File: src/rtl/gigex_cmd_rx.sv
// GigEx Rx byte channel to 32-bit command word stream, buffered in an FWFT word FIFO.
// Optional partial-word idle timeout: define GIGEX_CMD_RX_TIMEOUT_EN.
module gigex_cmd_rx #(
  parameter int unsigned CHANNEL        = 0,
  parameter int unsigned CMD_LEN        = 32,
  parameter int unsigned FIFO_DEPTH     = 16,
  parameter int unsigned CNT_WIDTH      = 16,
  parameter int unsigned TIMEOUT_CYCLES = 1024
) (
  input  logic                 clk,
  input  logic                 rst,
  input  logic [7:0]           q,
  input  logic                 n_rx,
  input  logic [2:0]           rc,
  output logic [7:0]           n_rf,
  output logic [CMD_LEN-1:0]   cmd_data,
  output logic                 cmd_valid,
  input  logic                 cmd_ready,
  output logic [CNT_WIDTH-1:0] overflow_cnt,
  output logic [CNT_WIDTH-1:0] frame_err_cnt
);

  localparam int unsigned Bytes = CMD_LEN / 8;
  localparam int unsigned BcntW = (Bytes > 1) ? $clog2(Bytes) : 1;
  localparam int unsigned PtrW  = $clog2(FIFO_DEPTH);
  localparam int unsigned OccW  = PtrW + 1;

  if (TIMEOUT_CYCLES == 0 || FIFO_DEPTH < 4 || CMD_LEN % 8 != 0 || CHANNEL > 7) begin : g_bad_cfg
    $error("gigex_cmd_rx: illegal parameter combination");
  end

  logic [BcntW-1:0]     bcnt_q, bcnt_d, bcnt_eff;
  logic [CMD_LEN-1:0]   asm_q, asm_d, word;
  logic [CMD_LEN-1:0]   mem_q [FIFO_DEPTH];
  logic [PtrW-1:0]      wr_ptr_q, rd_ptr_q;
  logic [OccW-1:0]      occ_q, occ_d;
  logic [CNT_WIDTH-1:0] ovf_q, ovf_d, ferr_q, ferr_d;
  logic [7:0]           n_rf_q, n_rf_d;
  logic                 accept, stray, expire, complete, push, pop, full, ferr_inc;

  assign accept    = !n_rx && (rc == 3'(CHANNEL));
  assign stray     = !n_rx && (rc != 3'(CHANNEL));
  assign full      = (occ_q == OccW'(FIFO_DEPTH));
  assign cmd_valid = (occ_q != '0);
  assign pop       = cmd_valid && cmd_ready;
  assign word      = (asm_q << 8) | CMD_LEN'(q);

`ifdef GIGEX_CMD_RX_TIMEOUT_EN
  localparam int unsigned IdleW = $clog2(TIMEOUT_CYCLES + 1);
  logic [IdleW-1:0] idle_q, idle_d;

  // Expiry edge: TIMEOUT_CYCLES edges since the last accepted byte of a partial word.
  assign expire = (bcnt_q != '0) && (idle_q == IdleW'(TIMEOUT_CYCLES - 1));

  always_comb begin
    idle_d = idle_q + IdleW'(1);
    if (accept || expire || bcnt_q == '0) idle_d = '0;
  end

  always_ff @(posedge clk or negedge rst) begin
    if (!rst) idle_q <= '0;
    else      idle_q <= idle_d;
  end
`else
  assign expire = 1'b0;
`endif

  // An expiring partial word is gone before this edge's byte is considered.
  assign bcnt_eff = expire ? '0 : bcnt_q;
  assign complete = accept && (bcnt_eff == BcntW'(Bytes - 1));
  assign push     = complete && (!full || pop);

  always_comb begin
    bcnt_d   = bcnt_eff;
    asm_d    = asm_q;
    ovf_d    = ovf_q;
    ferr_d   = ferr_q;
    ferr_inc = expire;
    if (accept) begin
      asm_d  = word;
      bcnt_d = complete ? '0 : bcnt_eff + BcntW'(1);
    end else if (stray && bcnt_eff != '0) begin
      bcnt_d   = '0;
      ferr_inc = 1'b1;
    end
    if (ferr_inc && ferr_q != '1) ferr_d = ferr_q + CNT_WIDTH'(1);
    if (complete && !push && ovf_q != '1) ovf_d = ovf_q + CNT_WIDTH'(1);

    occ_d = occ_q + OccW'(push) - OccW'(pop);
    // One spare slot absorbs the bytes GigEx may still send after the flag falls.
    n_rf_d          = '0;
    n_rf_d[CHANNEL] = (occ_d < OccW'(FIFO_DEPTH - 1));
  end

  always_ff @(posedge clk or negedge rst) begin
    if (!rst) begin
      bcnt_q   <= '0;
      asm_q    <= '0;
      wr_ptr_q <= '0;
      rd_ptr_q <= '0;
      occ_q    <= '0;
      ovf_q    <= '0;
      ferr_q   <= '0;
      n_rf_q   <= '0;
    end else begin
      bcnt_q <= bcnt_d;
      asm_q  <= asm_d;
      occ_q  <= occ_d;
      ovf_q  <= ovf_d;
      ferr_q <= ferr_d;
      n_rf_q <= n_rf_d;
      if (push) wr_ptr_q <= wr_ptr_q + PtrW'(1);
      if (pop)  rd_ptr_q <= rd_ptr_q + PtrW'(1);
    end
  end

  always_ff @(posedge clk) begin
    if (push) mem_q[wr_ptr_q] <= word;
  end

  assign cmd_data      = cmd_valid ? mem_q[rd_ptr_q] : '0;
  assign n_rf          = n_rf_q;
  assign overflow_cnt  = ovf_q;
  assign frame_err_cnt = ferr_q;

endmodule

File: config.mk
export PLATFORM = ihp-sg13g2
export DESIGN_NAME = gigex_cmd_rx
export DESIGN_NICKNAME = d
export VERILOG_FILES = /design/src/rtl/gigex_cmd_rx.sv
export SDC_FILE = /design/constraint.sdc
export NUM_CORES = 1
export LEC_CHECK = 0
export BUFFER_PORTS_ARGS = -buffer_cell sg13g2_buf_2
export CORE_MARGIN = 20
export CORE_UTILIZATION = 55
export DETAILED_ROUTE_END_ITERATION = 12
export GPL_TIMING_DRIVEN = 0
export PLACE_DENSITY_LB_ADDON = 0.08
export RECOVER_POWER = 100
export SYNTH_ARGS = -nofsm -noshare
export SYNTH_HDL_FRONTEND = slang
export SYNTH_SLANG_ARGS = --single-unit
File: constraint.sdc
create_clock -name clk -period 1.9 [get_ports clk]
set_clock_uncertainty 0.15 [all_clocks]
set_input_delay 0.38 -clock clk [delete_from_list [all_inputs] [get_ports clk]]
set_output_delay 0.38 -clock clk [all_outputs]
set_load 0.05 [all_outputs]
**Word level (Yosys, flattened, before mapping)**

Memories as Yosys holds them, arrays and structs flattened.
Cells that the tools add are included.

- $lt $le $gt $ge: 1
- Bitwise operators: 1
- Add/sub/neg operators: 7
- Equality and inequality tests: 4
- Multiplexer cells: 8
- Reductions and logical operators: 18

Operator list:

| kind | number |
|---|---|
| 16-bit by 1-bit adder with 16-bit output, second input constant | 2 |
| 32-bit two-way mux | 1 |
| 16-bit inequality test, second input constant | 2 |
| 32-bit by 8-bit OR with 32-bit output | 1 |
| 1-bit logical AND | 9 |
| 4-bit by 1-bit adder with 4-bit output, second input constant | 2 |
| 2-bit two-way mux | 3 |
| 5-bit by 1-bit adder with 5-bit output | 1 |
| 5-bit equality test, second input constant | 1 |
| 5-bit by 4-bit < comparator with 1-bit output, second input constant | 1 |
| 5-bit nonzero test | 1 |
| 5-bit by 1-bit subtractor with 5-bit output | 1 |
| 1-bit two-way mux | 4 |
| 2-bit nonzero test | 2 |
| 1-bit logical NOT | 3 |
| 3-bit logical NOT | 1 |
| 3-bit nonzero test | 1 |
| 2-bit by 1-bit adder with 2-bit output, second input constant | 1 |
| 2-bit equality test, second input constant | 1 |
| 1-bit logical OR | 1 |

- Memories kept: 1
- Bits in registers: 72
- Logic and storage cells: 48
- Bits in writable memories: 512

Memories:

| name | words | width | read ports | clocked after memory_dff | write ports | line | text |
|---|---|---|---|---|---|---|---|
| mem_q | 16 | 32 | 1 | 0 | 1 | 34 | `logic [CMD_LEN-1:0] mem_q [FIFO_DEPTH];` |

**Depth between registers and ports, before layout**

Gate-level depths: netlist (run 1).

- Depth in word-level cells: 7
- Depth in mapped cells: 11

**Least setup slack after synthesis (run 1)**

OpenSTA, ideal clock, no wires.

- Path kind: input-to-reg
- Start: input port n_rx
- End: memory mem_q[3][10]
- Path slack: 51 ps
- Stages on the path: 11
- Arrival time: 1576 ps
- Cell sequence: buf_8 > or4_1 > buf_2 > or2_1 > buf_8 > or4_1 > buf_4 > nor3_2 > buf_4 > buf_8 > mux2_1

- Word-level cells in the longest chain between the ends: 6

RTL lines:

| what | line | text |
|---|---|---|
| start, declared | 13 | `input logic n_rx,` |
| 1-bit logical NOT | 41 | `assign accept = !n_rx && (rc == 3'(CHANNEL));` |
| 1-bit logical AND | 41 |  |
| 1-bit logical AND | 70 | `assign complete = accept && (bcnt_eff == BcntW'(Bytes - 1));` |
| 1-bit logical AND | 71 | `assign push = complete && (!full \|\| pop);` |
| 1-bit two-way mux | 118 | `if (push) mem_q[wr_ptr_q] <= word;` |
| 1-bit two-way mux (implied by the code) | 118 |  |
| end, declared | 34 |  |

Every way passes these cells.

**Worst setup path in the final report (run 1)**

- Start: input port rc[0]
- End: memory mem_q[6][28]

- Word-level cells in the longest chain between the ends: 6

RTL lines:

| what | line | text |
|---|---|---|
| start, declared | 14 | `input logic [2:0] rc,` |
| 3-bit logical NOT | 41 |  |
| 1-bit logical AND | 41 |  |
| 1-bit logical AND | 70 |  |
| 1-bit logical AND | 71 |  |
| 1-bit two-way mux | 118 |  |
| 1-bit two-way mux (implied by the code) | 118 |  |

Every way passes these cells.

==> results of run 1 <==
==> cell usage in the layout, fill, tap and decap left out, drive strengths merged, types with 4 or more instances in the layout <==
cell type / instances
buf: 543
mux4: 160
nand4: 12
nand3: 12
nor2: 20
nand2b: 8
dfrbpq: 584
nor4: 8
xor2: 8
inv: 15
or2: 5
xnor2: 25
nand2: 24
and3: 6
and2: 38
tielo: 7
nor3: 10
o21ai: 6
nor2b: 4
mux2: 541
a21oi: 9
tiehi: 512
==> Yosys cell counts, types with 15 or more instances <==
master	count
nor2_1	19
and2_1	38
xnor2_1	25
buf_8	41
dfrbpq_1	584
buf_1	123
mux2_1	541
buf_4	19
mux4_1	160
inv_1	15
buf_2	16
nand2_1	24
==> logic make-up (layout without fill, tap and decap cells) <==
logic type	count (synthesis)	after routing	synth area share (%)
simple gates	153	153	3.01
other cells	2	519	0.0293
flops	584	584	57.8
xor+xnor	33	33	0.968
buf+inv	223	558	5.60
mux	701	701	32.2
compound gates	20	20	0.392
==> cell type report <==
class | count | area [µm²]
inverter | 15 | 81.6
clock buffer | 97 | 4400
tie | 519 | 3770
timing repair buffer | 248 | 3740
multi-input combinational | 907 | 18000
buffer | 198 | 2600
fill | 3620 | 27100
sequential | 584 | 28600
==> timing repair <==
item | in CTS | in global routing
hold buffers | 0 | 0
gates resized for setup | 281 | 109
setup buffers | 15 | 16
gates cloned | 0 | 0
endpoints found under the setup margin | 366 | 327
pin swaps | 8 | 14
==> state kept, by name, indices dropped and copies added (netlist names) <==
signal	count
mem_q	512
rd_ptr_q	4
occ_q	5
overflow_cnt	16
n_rf	1
wr_ptr_q	4
frame_err_cnt	16
bcnt_q	2
asm_q	24
==> stage by stage <==
step / utilization [%] / hold WS (ns)
after floorplan: - / 0.149
after global placement: 61.0 / 0.125
after detailed placement: 62.2 / 0.129
after CTS: 69.0 / 0.0650
after global routing: 69.3 / 0.0653
final: 69.3 / 0.107
==> worst max path at each step <==
stage / cells past startpoint / from / slack, ns / to
5_1_grt: 7 / rd_ptr_q[2] / -0.28 / cmd_data[1]
4_1_cts: 6 / rd_ptr_q[2] / -0.26 / cmd_data[0]
2_1_floorplan: 11 / n_rx / 0.05 / mem_q[3][10]
3_3_place_gp: 5 / rd_ptr_q[0] / -0.47 / cmd_data[9]
6_report: 12 / rc[0] / -0.19 / mem_q[6][28]
3_5_place_dp: 9 / rd_ptr_q[3] / -0.71 / cmd_data[16]
==> power by group <==
part	switching, W	internal [W]
registers	0.000143	0.0171
logic	0.00350	0.00554
clock network	0.00376	0.00741
==> per-layer routing <==
layer	global-route usage, %	up-vias
Metal5	0	-
Metal4	0.157	4
Metal3	19.3	286
Metal2	28.3	7759
Metal1	-	8081
==> critical path, delay by kind of cell <==
family        cells  cell delay, ns
buf+inv           7            0.91
mux               1            0.18
simple gates      4            0.68
==> flow_metrics.py, run 1 <==
metrics = {
    "die": {
        "die_w_um": 340,
        "die_h_um": 340,
        "die_area_um2": 116000,
        "initial_utilization_pct": 56.0,
        "fp.coreArea_um2": 88300,
        "tap-cell-count": 0,
        "num_rows": 78,
        "pin_count": 88,
    },
    "global_route": {
        "grt_pass1_vias": 17300,
        "grt_pass1_wl_um": 149000,
        "grt_max_degree": 17,
        "grtUsageTotal_pct": 11.7,
        "gr-total-overflow": 0,
        "antenna_found_initial": 0,
    },
    "timing": {
        "maxSlewHeadroom_pct": 79.4,
        "rsz0062_at_grt": "yes",
        "slew_viol_final": 0,
        "fmax_mhz": 478,
        "drv_fanout": 1,
        "fin_crit_sh_pct": 110,
        "setup-tns-final_ns": -51.45,
        "setup_viol": 432,
        "final.min_clock_period_ns": 2.09,
        "worstMarginPinSlew_ns": 0.517,
        "finalHoldViolCount": 0,
        "fin_ws_ns": -0.192,
    },
    "pwr": {
        "power_density_nw_per_um2": 611,
        "power_w": 0.0374,
        "power_leakage_nw": 2200,
        "irDropWorstVdd_mv": 27.6,
    },
    "status": {
        "outcome": "complete, but fails checks",
        "violations": "max-fanout violations, negative setup slack",
    },
    "route": {
        "drt-metal2-wl_um": 55500,
        "drt-total-wl_um": 105000,
        "wl_metal3_um": 47400,
        "final_antenna_net_count": 0,
        "dr.first_iter.drc_count": 844,
        "highest_layer": "Metal5",
        "vias": 16100,
        "via_per_inst": 6.28,
        "wl_metal4_um": 2340,
        "drcViolationCount": 0,
        "routedWlPerCell_um": 41.0,
        "firstDrtPassIters": 4,
    },
    "cts": {
        "htreeDepth": 4,
        "insertion_delay_ns": 0.34,
        "clock_sinks": 584,
        "cts_max_path_buffers": 3,
        "root_buffer": "buf_16",
        "clk_pin_slew_ns": 0.02,
        "cts_tree": "built",
        "numCtsBuffers": 90,
    },
    "place": {
        "place_ws_ns": -0.711,
        "place_area_um2": 54900,
        "io_buffers": 70,
        "gp_congestion": 0.482,
        "dp_hpwl_um": 77600,
        "place_inst": 2452,
    },
    "setup_path": {
        "rr_startpoint": "bcnt_q[0]",
        "r2r.worst_path.cells": 11,
        "r2r_slack_ns": -0.13,
        "crit_path_max_fanout": 8,
        "reg2reg_to": "mem_q[6][28]",
        "required_ns": 1.97,
        "critical_path.slowest_cell": "nor4_1",
        "slowest_delay_ns": 0.32,
        "worstSetupPathType": "in2reg",
        "cp-start-kind": "primary input",
        "worstPathArrival_ns": 2.16,
        "cp_common_cell": "buf_1",
        "endpoint_kind": "register",
        "path_cells": "buf_1, or4_1, buf_2, or2_1, buf_1, nor4_1, buf_8, nand2_1, buf_4, buf_1, buf_2, mux2_1",
    },
    "layout": {
        "drive_gt1_share_pct": 13.9,
        "fin_nets": 2578,
        "final_cells": 2568,
        "diodes": 0,
        "final_cell_area_um2": 61200,
        "syn_to_final_growth_pct": 23.8,
    },
    "synthesis": {
        "yosysSeqAreaShare_pct": 57.8,
        "synth_top_cell_by_area": "dfrbpq_1",
        "synth_flop_cell": "dfrbpq_1",
        "yosys-top-cells-area": "dfrbpq_1 58%, mux2_1 20%, mux4_1 12%, buf_8 2.0%, buf_1 1.8%",
        "ys_types": 34,
        "netlist_area_um2": 49500,
        "synthCells": 1716,
        "synth_top_cell_area_share_pct": 57.8,
        "avgSynthCellArea_um2": 28.8,
        "ys_warn_count": 1,
        "synth-seq-cells": 584,
    },
    "min_path": {
        "hold_depth": 2,
        "holdPathEnd": "bcnt_q[0]",
        "hp-start": "n_rx",
        "hold_class": "in2reg",
    },
    "run": {
        "drv_cap": 0,
    },
}
(Power assumes the default switching activity.)
==> run 2, diff against run 1 <==
==> constraint.sdc (replaced) <==
create_clock -name clk -period 1.9 [get_ports clk]
set_clock_uncertainty 0.15 [all_clocks]
set_input_delay 0.38 -clock clk [delete_from_list [all_inputs] [get_ports clk]]
set_output_delay 0.38 -clock clk [all_outputs]
set_load 0.005 [all_outputs]
==> flow_metrics.py, run 2 (same netlist as run 1, synthesis figures left out) <==
metrics = {
    "pwr": {
        "irDropWorstVdd_mv": 14.5,
        "power_leakage_nw": 2210,
        "pwr-share-clk_pct": 29.8,
        "swShare_pct": 19.6,
        "power_density_nw_per_um2": 614,
        "p_seq_share_pct": 45.8,
        "p_comb_share_pct": 24.4,
        "power.net_switching_w": 0.00736,
        "intPower_w": 0.0302,
    },
    "setup_path": {
        "crit_path_max_fanout": 8,
        "worstPathArrival_ns": 2.10,
        "cp-start-kind": "primary input",
        "required_ns": 1.96,
        "worstSetupPathType": "in2reg",
        "endpoint_kind": "register",
    },
    "cts": {
        "clock_sinks": 584,
        "htreeDepth": 4,
        "cts_max_path_buffers": 3,
        "clk_pin_slew_ns": 0.02,
        "hold_buffers": 0,
        "cts_tree": "built",
        "insertion_delay_ns": 0.34,
        "root_buffer": "buf_16",
        "numCtsBuffers": 90,
    },
    "layout": {
        "final_cell_area_um2": 61200,
        "drive_gt1_share_pct": 13.8,
        "fin_nets": 2584,
        "top_register": "mem_q",
        "diodes": 0,
        "mostFrequentLayoutCells": "576 x dfrbpq_1, 541 x mux2_1, 512 x tiehi",
        "final_common_cell": "dfrbpq_1",
        "syn_to_final_growth_pct": 23.7,
        "reg_top3": "mem_q (512), asm_q (24)",
        "final_cells": 2574,
        "largest_reg_flops": 512,
        "fillers": 3590,
    },
    "status": {
        "violations": "max-fanout violations, negative setup slack",
        "outcome": "complete, but fails checks",
    },
    "global_route": {
        "grt_pass1_wl_um": 149000,
        "gr-total-overflow": 0,
        "grt_max_degree": 17,
        "grtUsageTotal_pct": 11.7,
        "antenna_found_initial": 0,
        "grt_pass1_vias": 17300,
    },
    "route": {
        "routedWlPerCell_um": 41.0,
        "via_per_inst": 6.26,
        "final_antenna_net_count": 0,
        "wl_metal3_um": 47600,
        "wl_metal4_um": 2110,
        "vias": 16100,
        "drt-total-wl_um": 106000,
        "dr.first_iter.drc_count": 795,
        "firstDrtPassIters": 5,
        "drt-metal2-wl_um": 55900,
        "drcViolationCount": 0,
        "highest_layer": "Metal4",
    },
    "die": {
        "die_h_um": 340,
        "die_area_um2": 116000,
        "num_rows": 78,
        "tap-cell-count": 0,
        "fp.coreArea_um2": 88300,
        "pin_count": 88,
        "initial_utilization_pct": 56.0,
        "die_w_um": 340,
    },
    "timing": {
        "maxSlewHeadroom_pct": 79.4,
        "final.min_clock_period_ns": 2.04,
        "worstMarginPinSlew_ns": 0.517,
        "drv_fanout": 1,
        "fin_ws_ns": -0.136,
        "fmax_mhz": 491,
        "fin_crit_sh_pct": 107,
        "rsz0062_at_grt": "yes",
        "finalHoldViolCount": 0,
        "slew_viol_final": 0,
        "setup_viol": 374,
    },
    "place": {
        "io_buffers": 70,
        "place_ws_ns": -0.651,
        "place_area_um2": 54900,
        "place_inst": 2452,
        "gp_congestion": 0.482,
        "dp_hpwl_um": 77600,
    },
    "min_path": {
        "hold_class": "in2reg",
    },
    "run": {
        "drv_cap": 0,
    },
}
-- run 2: cell types whose count changed in the layout (fill, tap and decap cells not counted), moves of 9 or more --
cell,previous run,this run
buf_2,71,86
and2_1,24,33
buf_8,76,65
and2_2,14,5
-- run 2: power groups by stage --
stage                     Clock, W  Combinational (W)  Sequential [W]
after floorplan                  0            0.00533          0.0172
after global placement           0            0.00685          0.0172
after detailed placement         0            0.00733          0.0172
after CTS                   0.0112            0.00845          0.0172
after global routing        0.0116            0.00950          0.0172
final                       0.0112            0.00918          0.0172
-- run 2: final cells by class --
| class | count | area (µm²) | share of cell area, % |
|---|---|---|---|
| multi-input combinational | 907 | 18000 | 29.4 |
| tie | 519 | 3770 | 6.16 |
| inverter | 15 | 81.6 | 0.133 |
| timing repair buffer | 253 | 3640 | 5.95 |
| sequential | 584 | 28600 | 46.8 |
| clock buffer | 97 | 4400 | 7.19 |
| buffer | 199 | 2680 | 4.39 |
-- run 2: repair_timing --
action / in CTS / in global routing
endpoints found under the setup margin: 366 / 313
gates resized for setup: 244 / 107
gates cloned: 0 / 0
pin swaps: 23 / 21
setup buffers: 16 / 18
-- run 2: final timing paths --
check / from / end / depth (start not counted) / slack [ns]
worst max-delay path: rc[0] / overflow_cnt[8] / 9 / -0.14
worst min-delay path: n_rx / bcnt_q[0] / 2 / 0.11
worst max register to register: occ_q[3] / mem_q[13][16] / 11 / -0.10
worst min register to register: overflow_cnt[10] / overflow_cnt[10] / 1 / 0.13
max in group asynchronous: rst / asm_q[13] / 4 / 0.43
min in group asynchronous: rst / occ_q[4] / 3 / 0.59
-- run 2: worst max-delay path: stages --
cell	delay [ns]
buf_1	0.06
or4_1	0.21
buf_2	0.08
buf_1	0.15
buf_1	0.30
nor4_1	0.38
nand3_1	0.25
nor3_1	0.16
xor2_1	0.13
-- run 2: metal layers --
metal | vias to the layer above | track usage [%]
Metal5 | - | 0
Metal4 | 0 | 0.211
Metal3 | 264 | 19.3
Metal2 | 7748 | 28.2
Metal1 | 8097 | -
-- run 2: metrics by stage --
step                      hold slack (ns)  power (W)  setup TNS [ns]  util [%]
final                               0.107     0.0376          -16.77      69.3
after global placement              0.125     0.0241          -50.20      61.0
after floorplan                     0.122     0.0225               0         -
after CTS                          0.0650     0.0368           -6.21      68.9
after global routing               0.0654     0.0383          -55.98      69.3
after detailed placement            0.129     0.0246         -222.52      62.2
==> run 3, diff against run 2 <==
--- a/config.mk
+++ b/config.mk
@@ -10,8 +10,10 @@
 export CORE_UTILIZATION = 55
 export DETAILED_ROUTE_END_ITERATION = 12
 export GPL_TIMING_DRIVEN = 0
+export HOLD_SLACK_MARGIN = 0.03
 export PLACE_DENSITY_LB_ADDON = 0.08
 export RECOVER_POWER = 100
+export SKIP_LAST_GASP = 1
 export SYNTH_ARGS = -nofsm -noshare
 export SYNTH_HDL_FRONTEND = slang
 export SYNTH_SLANG_ARGS = --single-unit
==> constraint.sdc (replaced) <==
create_clock -name clk -period 1.9 [get_ports clk]
set_clock_uncertainty 0.15 [all_clocks]
set_input_delay 0.285 -clock clk [delete_from_list [all_inputs] [get_ports clk]]
set_output_delay 0.285 -clock clk [all_outputs]
set_load 0.005 [all_outputs]
==> flow_metrics.py, run 3 (same netlist as run 1, synthesis figures left out) <==
metrics = {
    "layout": {
        "largest_reg_flops": 512,
        "final_common_cell": "dfrbpq_1",
        "top_register": "mem_q",
        "syn_to_final_growth_pct": 24.5,
        "multi_input_area_um2": 18100,
        "regArea_um2": 28600,
        "reg_top3": "mem_q (512), asm_q (24)",
        "fillers": 3559,
        "mostFrequentLayoutCells": "577 x dfrbpq_1, 541 x mux2_1, 512 x tiehi",
        "final_cell_area_um2": 61600,
        "fin_nets": 2584,
        "diodes": 0,
        "drive_gt1_share_pct": 13.9,
    },
    "cts": {
        "numCtsBuffers": 90,
        "clock_sinks": 584,
        "htreeDepth": 4,
        "cts_tree": "built",
        "clk_pin_slew_ns": 0.03,
        "insertion_delay_ns": 0.34,
        "cts_max_path_buffers": 3,
        "root_buffer": "buf_16",
    },
    "timing": {
        "worstMarginPinSlew_ns": 0.512,
        "slew_viol_final": 0,
        "rsz0062_at_grt": "yes",
        "fmax_mhz": 512,
        "fin_ws_ns": -0.0520,
        "fin_crit_sh_pct": 103,
        "maxSlewHeadroom_pct": 79.6,
        "setup_viol": 36,
        "finalHoldViolCount": 0,
        "drv_fanout": 1,
        "final.min_clock_period_ns": 1.95,
    },
    "die": {
        "fp.coreArea_um2": 88300,
        "die_area_um2": 116000,
        "tap-cell-count": 0,
        "die_h_um": 340,
        "die_w_um": 340,
        "initial_utilization_pct": 56.0,
        "num_rows": 78,
        "pin_count": 88,
    },
    "pwr": {
        "power_w": 0.0375,
        "irDropWorstVdd_mv": 9.99,
        "power_leakage_nw": 2190,
        "power_density_nw_per_um2": 609,
    },
    "setup_path": {
        "worstPathArrival_ns": 1.52,
        "required_ns": 1.46,
        "r2r.worst_path.cells": 9,
        "cp-start-kind": "register",
        "critical_path.slowest_cell": "dfrbpq_2",
        "crit_path_max_fanout": 8,
        "path_cells": "buf_8, buf_8, buf_16, buf_16, mux4_1, mux4_1, and2_1, buf_2",
        "endpoint_kind": "primary output",
        "slowest_delay_ns": 0.23,
        "worstSetupPathType": "reg2out",
    },
    "global_route": {
        "grt_max_degree": 17,
        "antenna_found_initial": 0,
        "grt_pass1_vias": 17400,
        "grt_pass1_wl_um": 150000,
        "grtUsageTotal_pct": 11.8,
        "gr-total-overflow": 0,
    },
    "route": {
        "routedWlPerCell_um": 41.1,
        "dr.first_iter.drc_count": 756,
        "vias": 16200,
        "drcViolationCount": 0,
        "via_per_inst": 6.28,
        "firstDrtPassIters": 5,
        "drt-total-wl_um": 106000,
        "final_antenna_net_count": 0,
    },
    "place": {
        "io_buffers": 70,
        "place_area_um2": 54900,
        "place_ws_ns": -0.556,
        "gp_congestion": 0.482,
        "dp_hpwl_um": 77600,
    },
    "min_path": {
        "hold_class": "in2reg",
        "hold_depth": 2,
    },
    "status": {
        "violations": "max-fanout violations, negative setup slack",
        "outcome": "complete, but fails checks",
    },
    "run": {
        "drv_cap": 0,
    },
}
-- run 3: changes by cell type in the layout (fill, tap and decap cells not counted), sizes merged --
cell / before / now
buf: 549 / 548
dlygate4sd3: 0 / 1
-- run 3: power breakdown --
group | internal (W) | switching [W]
Combinational | 0.00567 | 0.00348
Sequential | 0.0171 | 0.000126
Clock | 0.00741 | 0.00377
Total | 0.0301 | 0.00738
-- run 3: per-layer routing --
metal	wire, µm	global-route usage, %	part of all wire, %
Metal5	40	0	0.038
Metal3	47600	19.2	45
Metal4	1910	0.211	1.8
Metal2	56200	28.7	53
-- run 3: what timing repair did --
| action | CTS | global route |
|---|---|---|
| resized for setup | 271 | 61 |
| setup buffers | 27 | 14 |
| hold endpoints to repair | 5 | 0 |
| pin swaps | 13 | 16 |
| hold buffers | 1 | 0 |
| setup endpoints to repair | 365 | 304 |
-- run 3: path summary, 6_finish.rpt --
check | end | startpoint | slack [ns]
setup / recovery | cmd_data[16] | rd_ptr_q[2] | -0.05
hold / removal | mem_q[12][0] | q[0] | 0.11
setup reg to reg | mem_q[10][5] | occ_q[1] | -0.05
hold reg to reg | overflow_cnt[10] | overflow_cnt[10] | 0.13
max in group asynchronous | overflow_cnt[6] | rst | 0.50
min in group asynchronous | occ_q[4] | rst | 0.53
-- run 3: layout make-up --
cell class	count	share of cell area, %
inverter	15	0.133
multi-input combinational	907	29.3
timing repair buffer	261	6.03
buffer	191	4.78
sequential	584	46.5
clock buffer	97	7.14
tie	519	6.11
-- run 3: metrics by stage --
step	utilization, %	instances	TNS, ns	hold WS (ns)
final	69.8	2574	-0.873	0.109
after global routing	69.8	2574	-9.27	0.0605
after CTS	69.3	2568	-1.87	0.0551
after detailed placement	62.2	2452	-171.74	0.129
after global placement	61.0	2303	-12.71	0.125
after floorplan	-	2233	0	0.122
-- run 3: critical path, delay by kind of cell, from the launching register on --
kind	cells	cell delay, ns
buffers and inverters	5	0.41
DFF	1	0.23
and+or+nand+nor	1	0.09
muxes	2	0.45
